**config.mk**
```make
export PLATFORM = asap7
export DESIGN_NAME = byte_deserializer
export DESIGN_NICKNAME = d
export VERILOG_FILES = /design/src/rtl/deser_pkg.sv /design/src/rtl/byte_deserializer_bit_counter.sv /design/src/rtl/byte_deserializer.sv
export SDC_FILE = /design/constraint.sdc
export NUM_CORES = 1
export LEC_CHECK = 0
export ABC_AREA = 1
export ABC_CLOCK_PERIOD_IN_PS = 470
export BUFFER_PORTS_ARGS = -buffer_cell BUFx3_ASAP7_75t_R
export CAP_MARGIN = 20
export CORE_MARGIN = 3
export CORE_UTILIZATION = 50
export CORNER = BC
export CTS_BUF_LIST = BUFx4_ASAP7_75t_R
export DETAILED_ROUTE_END_ITERATION = 10
export MAX_ROUTING_LAYER = M5
export PLACE_DENSITY_LB_ADDON = 0.25
export SLEW_MARGIN = 20
export SYNTH_ARGS = -nofsm -noshare
export SYNTH_HDL_FRONTEND = slang
export SYNTH_SLANG_ARGS = --single-unit
```
**constraint.sdc**
```tcl
# times in ps, capacitances in fF
create_clock -name clk -period 470 [get_ports clk]
set_input_delay 23.5 -clock clk [delete_from_list [all_inputs] [get_ports clk]]
set_output_delay 23.5 -clock clk [all_outputs]
set_load 5 [all_outputs]
```
**src/rtl/deser_pkg.sv**
```systemverilog
// Shared types and defaults for the serial byte deserializer.
//   deser_state_t : framing FSM states
//   DEFAULT_WIDTH : data bits per frame when not overridden
package deser_pkg;

  typedef enum logic [1:0] {IDLE, SHIFT, PAR} deser_state_t;

  localparam int DEFAULT_WIDTH = 8;

endpackage

```
**src/rtl/byte_deserializer_bit_counter.sv**
```systemverilog
// bit_counter: loadable up-counter that tracks bits received in a frame.
// Ports:
//   clk     : clock, rising edge
//   rst     : asynchronous reset, active low
//   i_load1 : synchronous load to 1 (first bit of a frame); wins over i_inc
//   i_inc   : increment enable
//   o_cnt   : current count
//   o_tc    : terminal flag, high when o_cnt == WIDTH
module bit_counter
  import deser_pkg::*;
#(
  parameter  int WIDTH = DEFAULT_WIDTH,
  localparam int CW    = $clog2(WIDTH + 1)
) (
  input  logic          clk,
  input  logic          rst,
  input  logic          i_load1,
  input  logic          i_inc,
  output logic [CW-1:0] o_cnt,
  output logic          o_tc
);

  logic [CW-1:0] r_cnt;

  always_ff @(posedge clk or negedge rst) begin
    if (!rst)         r_cnt <= '0;
    else if (i_load1) r_cnt <= CW'(1);
    else if (i_inc)   r_cnt <= r_cnt + CW'(1);
  end

  assign o_cnt = r_cnt;
  assign o_tc  = (r_cnt == CW'(WIDTH));

endmodule

```
**src/rtl/byte_deserializer.sv**
```systemverilog
// byte_deserializer: framed MSB-first serial-to-parallel converter with
// optional even parity. A good frame updates data and pulses ena for one
// cycle; a parity mismatch pulses perr, an sof arriving mid-frame pulses ferr.
// Ports:
//   clk, rst : clock (rising edge) and async active-low reset
//   sin      : serial bit, sampled when sin_vld is high
//   sin_vld  : bit strobe, one bit consumed per high cycle
//   sof      : start of frame (qualified by sin_vld); marks the MSB
//   data     : last good byte, held between loads
//   ena      : one-cycle load strobe for data
//   perr     : one-cycle parity error pulse
//   ferr     : one-cycle framing error pulse (frame aborted by sof)
//   busy     : frame in progress
module byte_deserializer
  import deser_pkg::*;
#(
  parameter  int WIDTH     = DEFAULT_WIDTH,
  parameter  bit PARITY_EN = 1'b1,
  localparam int CW        = $clog2(WIDTH + 1)
) (
  input  logic             clk,
  input  logic             rst,
  input  logic             sin,
  input  logic             sin_vld,
  input  logic             sof,
  output logic [WIDTH-1:0] data,
  output logic             ena,
  output logic             perr,
  output logic             ferr,
  output logic             busy
);

  deser_state_t   r_state, w_nxt;
  logic [WIDTH-1:0] r_shreg, r_data, w_shnext;
  logic           r_ena, r_perr, r_ferr;
  logic           w_shift, w_load1, w_inc, w_emit, w_perr, w_ferr;
  logic [CW-1:0]  w_cnt;
  logic           w_tc, w_par_ok;

  bit_counter #(.WIDTH(WIDTH)) u_cnt (
    .clk     (clk),
    .rst     (rst),
    .i_load1 (w_load1),
    .i_inc   (w_inc),
    .o_cnt   (w_cnt),
    .o_tc    (w_tc)
  );

  generate
    if (WIDTH == 1) begin : g_sh1
      assign w_shnext = sin;
    end else begin : g_shn
      assign w_shnext = {r_shreg[WIDTH-2:0], sin};
    end
  endgenerate

  // Parity bit is only meaningful once the counter reports a full byte.
  assign w_par_ok = w_tc & ~(^r_shreg ^ sin);

  always_comb begin
    w_nxt   = r_state;
    w_shift = 1'b0;
    w_load1 = 1'b0;
    w_inc   = 1'b0;
    w_emit  = 1'b0;
    w_perr  = 1'b0;
    w_ferr  = 1'b0;
    if (sin_vld) begin
      if (sof) begin
        // sof always restarts; it is only an error if a frame was open.
        w_ferr  = (r_state != IDLE);
        w_shift = 1'b1;
        w_load1 = 1'b1;
        if (WIDTH == 1) begin
          if (PARITY_EN) w_nxt = PAR;
          else begin
            w_emit = 1'b1;
            w_nxt  = IDLE;
          end
        end else begin
          w_nxt = SHIFT;
        end
      end else begin
        unique case (r_state)
          IDLE: w_nxt = IDLE;
          SHIFT: begin
            w_shift = 1'b1;
            w_inc   = 1'b1;
            if (w_cnt == CW'(WIDTH - 1)) begin
              if (PARITY_EN) w_nxt = PAR;
              else begin
                w_emit = 1'b1;
                w_nxt  = IDLE;
              end
            end
          end
          PAR: begin
            if (w_par_ok) w_emit = 1'b1;
            else          w_perr = 1'b1;
            w_nxt = IDLE;
          end
          default: w_nxt = IDLE;
        endcase
      end
    end
  end

  always_ff @(posedge clk or negedge rst) begin
    if (!rst) begin
      r_state <= IDLE;
      r_shreg <= '0;
      r_data  <= '0;
      r_ena   <= 1'b0;
      r_perr  <= 1'b0;
      r_ferr  <= 1'b0;
    end else begin
      r_state <= w_nxt;
      if (w_shift) r_shreg <= w_shnext;
      // Without parity the final data bit is still in flight, so take the
      // shifted value; in PAR the register already holds the whole byte.
      if (w_emit)  r_data  <= w_shift ? w_shnext : r_shreg;
      r_ena   <= w_emit;
      r_perr  <= w_perr;
      r_ferr  <= w_ferr;
    end
  end

  assign data = r_data;
  assign ena  = r_ena;
  assign perr = r_perr;
  assign ferr = r_ferr;
  assign busy = (r_state != IDLE);

endmodule
```
# Word level (Yosys, flattened, before mapping)

Index checks and enable logic that the tools add are counted.
Widths: inputs -> output; s select.

Add/sub/neg operators: 1
Equal/unequal tests: 5
Muxes and demuxes: 23
Bitwise gates (word level): 3
Reductions and logical operators: 4

Operator list:

| operator            | count |
|---|---|
| $mux 1              | 17 |
| $mux 4              | 2 |
| $mux 8              | 1 |
| $reduce_xor 8->1    | 1 |
| $mux 2              | 3 |
| $add 4x1->4 const B | 1 |
| $eq 4x3->1 const B  | 1 |
| $eq 4x4->1 const B  | 1 |
| $reduce_bool 2->1   | 2 |
| $ne 3x3->1 const B  | 1 |
| $eq 2x1->1 const B  | 1 |
| $eq 2x2->1 const B  | 1 |
| $reduce_and 2->1    | 1 |
| $and 1x1->1         | 1 |
| $not 1->1           | 1 |
| $xor 1x1->1         | 1 |

Flip-flop bits (word level): 25
Output and inout bits: 12
Word-level logic and storage cells: 43

# Depth between registers and ports, before layout

Word-level depth: 8
Depth in mapped cells: 9
Gate-level depth less buffers: 8

# By module

Synthesis repeated with hierarchy kept, for this count alone.

Cells, all modules: 154
Area total of the unflattened synthesis: 21.855 sq um

Modules (own cells, without submodules):

| module            | instances | cells each | area an instance (sq um) | sequential area each (sq um) |
|---|---|---|---|---|
| byte_deserializer | 1         | 125        | 17.890                   | 7.961 |
| bit_counter       | 1         | 29         | 3.966                    | 1.516 |

# Least setup slack after synthesis

Ideal clock, no wire load.

Path type: flip-flop to flip-flop
Start point: register r_shreg[2]
End point: register r_data[0], in the netlist data[0]
Setup time: 15.0 ps
Data arrival time: 193.2 ps
Required time: 455.0 ps
Path slack: 261.8 ps
Cell stages (with the launch flop): 8
Cells stage by stage: DFFASRHQNx1 -> XNOR2x2 -> XOR2x2 -> XOR2x1 -> NOR2x1 -> OAI21x1 -> OAI21x1 -> NAND2x2

Word-level cells in the longest chain between the ends: 8

Ends and longest elaborated chain:

| element                | line                     | RTL |
|---|---|---|
| from (decl)            | byte_deserializer.sv:34  | `logic [WIDTH-1:0] r_shreg, r_data, w_shnext;` |
| from (signal assigned) | byte_deserializer.sv:118 | `if (w_shift) r_shreg <= w_shnext;` |
| $reduce_xor 8->1       | byte_deserializer.sv:58  | `assign w_par_ok = w_tc & ~(^r_shreg ^ sin);` |
| $xor 1x1->1            | byte_deserializer.sv:58  |  |
| $not 1->1              | byte_deserializer.sv:58  |  |
| $and 1x1->1            | byte_deserializer.sv:58  |  |
| $mux 1                 | byte_deserializer.sv:98  | `if (w_par_ok) w_emit = 1'b1;` |
| $mux 1                 | byte_deserializer.sv:84  | `unique case (r_state)` |
| $mux 1                 | byte_deserializer.sv:69  | `if (sof) begin` |
| $mux 1                 | byte_deserializer.sv:68  | `if (sin_vld) begin` |
| to (signal assigned)   | byte_deserializer.sv:121 | `if (w_emit) r_data <= w_shift ? w_shnext : r_shreg;` |
| to (decl)              | byte_deserializer.sv:34  |  |

Every way passes these cells.
A chain may end at the register's enable or synchronous reset.

# Final worst setup path

Start point: register r_shreg[2]
End point: register r_data[3], in the netlist data[3]

Word-level cells in the longest chain between the ends: 8

Ends and longest elaborated chain:

| element          | line |
|---|---|
| $reduce_xor 8->1 | byte_deserializer.sv:58 |
| $xor 1x1->1      | byte_deserializer.sv:58 |
| $not 1->1        | byte_deserializer.sv:58 |
| $and 1x1->1      | byte_deserializer.sv:58 |
| $mux 1           | byte_deserializer.sv:98 |
| $mux 1           | byte_deserializer.sv:84 |
| $mux 1           | byte_deserializer.sv:69 |
| $mux 1           | byte_deserializer.sv:68 |

Several ways; a longest one is shown, not always the timed one.

==> flow_summary_export.csv <==
group,metric,value,unit
clock_tree,cts_tree,"done",
finish,final-seq-area,9.48,um2
logic_synthesis,synthTopCellsByCount,"DFFASRHQNx1 (25), INVx1 (25), NOR2x1 (14)",
setup_path,regToRegSetupSlack,243,ps
clock_tree,path_clk_slew,19,ps
run,maxCapViolCount,0,
logic_synthesis,yosys.area_share.simple,0.244,
die,start_util,0.549,
grt,grt_pass1_vias,1183,
sta,relSlewSlack,0.724,
sta,clock_skew,1.77,ps
logic_synthesis,synth.area.top_cells,"DFFASRHQNx1 (46%), OAI21x1 (7.3%), NAND3x1 (6.2%), NOR2x1 (5.9%), NAND2x2 (5.6%)",
clock_tree,postCtsSetupBuffers,0,
clock_tree,cts_buffers,3,
place,portBuffers,16,
logic_synthesis,ys_seq_area_frac,0.456,
clock_tree,cts_root_buf,"BUFx4",
detailed_routing,vias,1237,
setup_path,crit_type,"reg -> reg",
detailed_routing,routedLengthm2,132,um
clock_tree,clk_path_buf_depth,2,
logic_synthesis,syn-cell-area,20.8,um2
sta,finalCriticalPeriod,227,ps
logic_synthesis,synthXorXnorAreaFrac,0.0806,
logic_synthesis,synth.largest_area_cell,"DFFASRHQNx1",
sta,timing.final.crit_share,0.482,
finish,antennaDiodeCount,0,
die,die_area,155,um2
clock_tree,cts_sinks,25,
clock_tree,clk_latency,40,ps
sta,slew_viol_final,0,
finish,area_growth,19.1,%
sta,fin_hold_ws,2.49,ps
detailed_routing,drc_errors,0,
detailed_routing,avgViaCountPerCell,5.47,
power_and_ir_drop,ir_worst_vdd,3350,uV
power_and_ir_drop,total_leakage_power,11.8,nW
place,place_ws,246,ps
logic_synthesis,yosys_warnings,1,
detailed_routing,wl,352,um
setup_path,critPathCaptureType,"flop",
outcome,status,"completed",
die,row_count,22,
worst_hold_path,hp-class,"in -> reg",
logic_synthesis,synthArstFlopShare,1.00,
finish,multi_input_area,9.74,um2
detailed_routing,drtPass1Iterations,2,
detailed_routing,wl_m3,173,um
grt,track_usage,0.0393,
die,die_x,12.4,um
logic_synthesis,synthFlopType,"DFFASRHQNx1",
sta,rsz0062_at_grt,"false",
grt,grt_max_degree,26,
logic_synthesis,syn_inst,139,
setup_path,cp_slowest_cell,"DFFASRHQNx1",
detailed_routing,antenna_left,0,
die,core,37.8,um2
logic_synthesis,synth_top_area_share,0.456,
sta,final.setup.tns,0,ps
finish,final_nets,188,
place,place.gp.congestion,0.496,
sta,final-hold-violation-count,0,
logic_synthesis,ys_types,25,
sta,setup_ws,243,ps
setup_path,cpPeakStageDelay,53,ps
sta,fmax,4410,MHz
power_and_ir_drop,power.density,12500,mW/mm2
detailed_routing,wire_per_inst,1.56,um
logic_synthesis,synth_fa_ha_area_frac,0,
setup_path,crit_fanout,9,
setup_path,crit_required,498,ps
detailed_routing,drtIter0Drc,21,
finish,final_util,0.654,
logic_synthesis,synth_seq_cells,25,
setup_path,path_cells,"XNOR2x2 -> XOR2x2 -> XOR2x1 -> NAND2x1 -> AOI21x1 -> NAND3x1 -> NAND2x2",
sta,setup_viol,0,
logic_synthesis,synth_compound_area_frac,0.144,
grt,grt_pass1_wl,589,um
grt,grt_overflow,0,
die,die_h,12.4,um
setup_path,start_kind,"flop",
logic_synthesis,synth_comb_area_leader,"simple AND/OR/NAND/NOR gates",
sta,worstMarginPinSlew,88.3,ps
finish,final_layout_size_suffix_gt1_frac,0.247,
detailed_routing,dr_wl_m4,29,um
logic_synthesis,synth_area_per_cell,0.150,um2
die,io_pins,17,
finish,num-fill-cells,194,
clock_tree,cts_max_level,1,
place,place_hpwl,276,um
setup_path,cp.arrival,255,ps
layout make-up:
type | count | area share
clock buffer | 4 | 0.0165
inverter | 27 | 0.0494
multi-input combinational | 83 | 0.393
sequential | 25 | 0.383
tap | 44 | 0.0518
tie | 25 | 0.0441
timing repair buffer | 18 | 0.0624
state kept, by name, indices dropped and copies added (netlist names):
register	count
ferr	1
r_shreg	8
u_cnt.o_cnt	4
ena	1
r_state	2
perr	1
data	8
worst max-delay path, delay by kind of cell, from the launching register on:
kind / cells / cell delay (ps)
and+or+nand+nor: 3 / 39
xor gates and xnor gates: 3 / 79
AOI/OAI and AO/OA: 1 / 41
DFF: 1 / 53
what timing repair did:
item	in CTS	in global routing
endpoints found under the hold margin	25	0
resized for setup	0	0
hold buffers	2	0
per-layer routing:
| metal | vias to the layer above | GRT usage | share of wire |
|---|---|---|---|
| M1 | 484 | - | - |
| M2 | 682 | 0.0635 | 0.38 |
| M3 | 55 | 0.0569 | 0.49 |
| M4 | 16 | 0.0141 | 0.082 |
| M5 | 0 | 0.0130 | 0.048 |
| M6 | 0 | - | 0 |
| M7 | - | - | 0 |
kinds of logic (layout without fill, tap and decap cells):
family          count (synthesis)  in the layout
other cells                     1             25
compound gates                 28             28
flops                          25             25
buf+inv                        30             49
simple gates                   45             45
xor+xnor                       10             10
through the flow:
| step | power, W | area (um2) | std cells |
|---|---|---|---|
| 4_1_cts | 0.000311 | 24.8 | 226 |
| 3_3_place_gp | 0.000264 | 24.2 | 220 |
| 3_5_place_dp | 0.000267 | 24.2 | 220 |
| 2_1_floorplan | 0.000251 | 21.8 | 163 |
| 5_1_grt | 0.000321 | 24.8 | 226 |
| 6_report | 0.000310 | 24.8 | 226 |
cells in the final DEF, fill, tap and decap left out:
| cell | netlist | routed |
|---|---|---|
| INVx1 | 25 | 25 |
| NAND2x1 | 4 | 4 |
| BUFx3 | 1 | 16 |
| OR4x1 | 1 | 1 |
| AO21x2 | 3 | 3 |
| NAND2x2 | 8 | 8 |
| DFFASRHQNx1 | 25 | 25 |
| AOI21x1 | 3 | 3 |
| NOR2x1 | 14 | 14 |
| OAI21x1 | 13 | 13 |
| NOR2x2 | 1 | 1 |
| INVx2 | 1 | 1 |
| INVx3 | 1 | 1 |
| NAND3x1 | 8 | 8 |
| AO32x1 | 1 | 1 |
| XOR2x1 | 5 | 5 |
| AND2x2 | 4 | 4 |
| TIEHIx1 | 1 | 25 |
| AND3x1 | 4 | 4 |
| BUFx4 | 1 | 4 |
| XOR2x2 | 2 | 2 |
| AND4x1 | 1 | 1 |
| BUFx2 | 0 | 2 |
| AO21x1 | 8 | 8 |
| XNOR2x2 | 3 | 3 |
worst paths after layout:
kind,endpoint,start,depth (start not counted)
setup / recovery,data[3],r_shreg[2],7
hold / removal,r_shreg[0],sin,2
hold reg to reg,u_cnt.o_cnt[3],u_cnt.o_cnt[3],1
setup reg to reg,data[3],r_shreg[2],7
max in group asynchronous,data[3],rst,3
min in group asynchronous,ferr,rst,3
power breakdown:
part / leakage (nW) / switching (W) / internal, W
Combinational: 8.79 / 0.0000914 / 0.0000786
Clock: 0.304 / 0.0000244 / 0.0000205
Sequential: 2.67 / 0.0000159 / 0.0000791
Total: 11.8 / 0.000132 / 0.000178
Power figures use the tool's default switching activity.
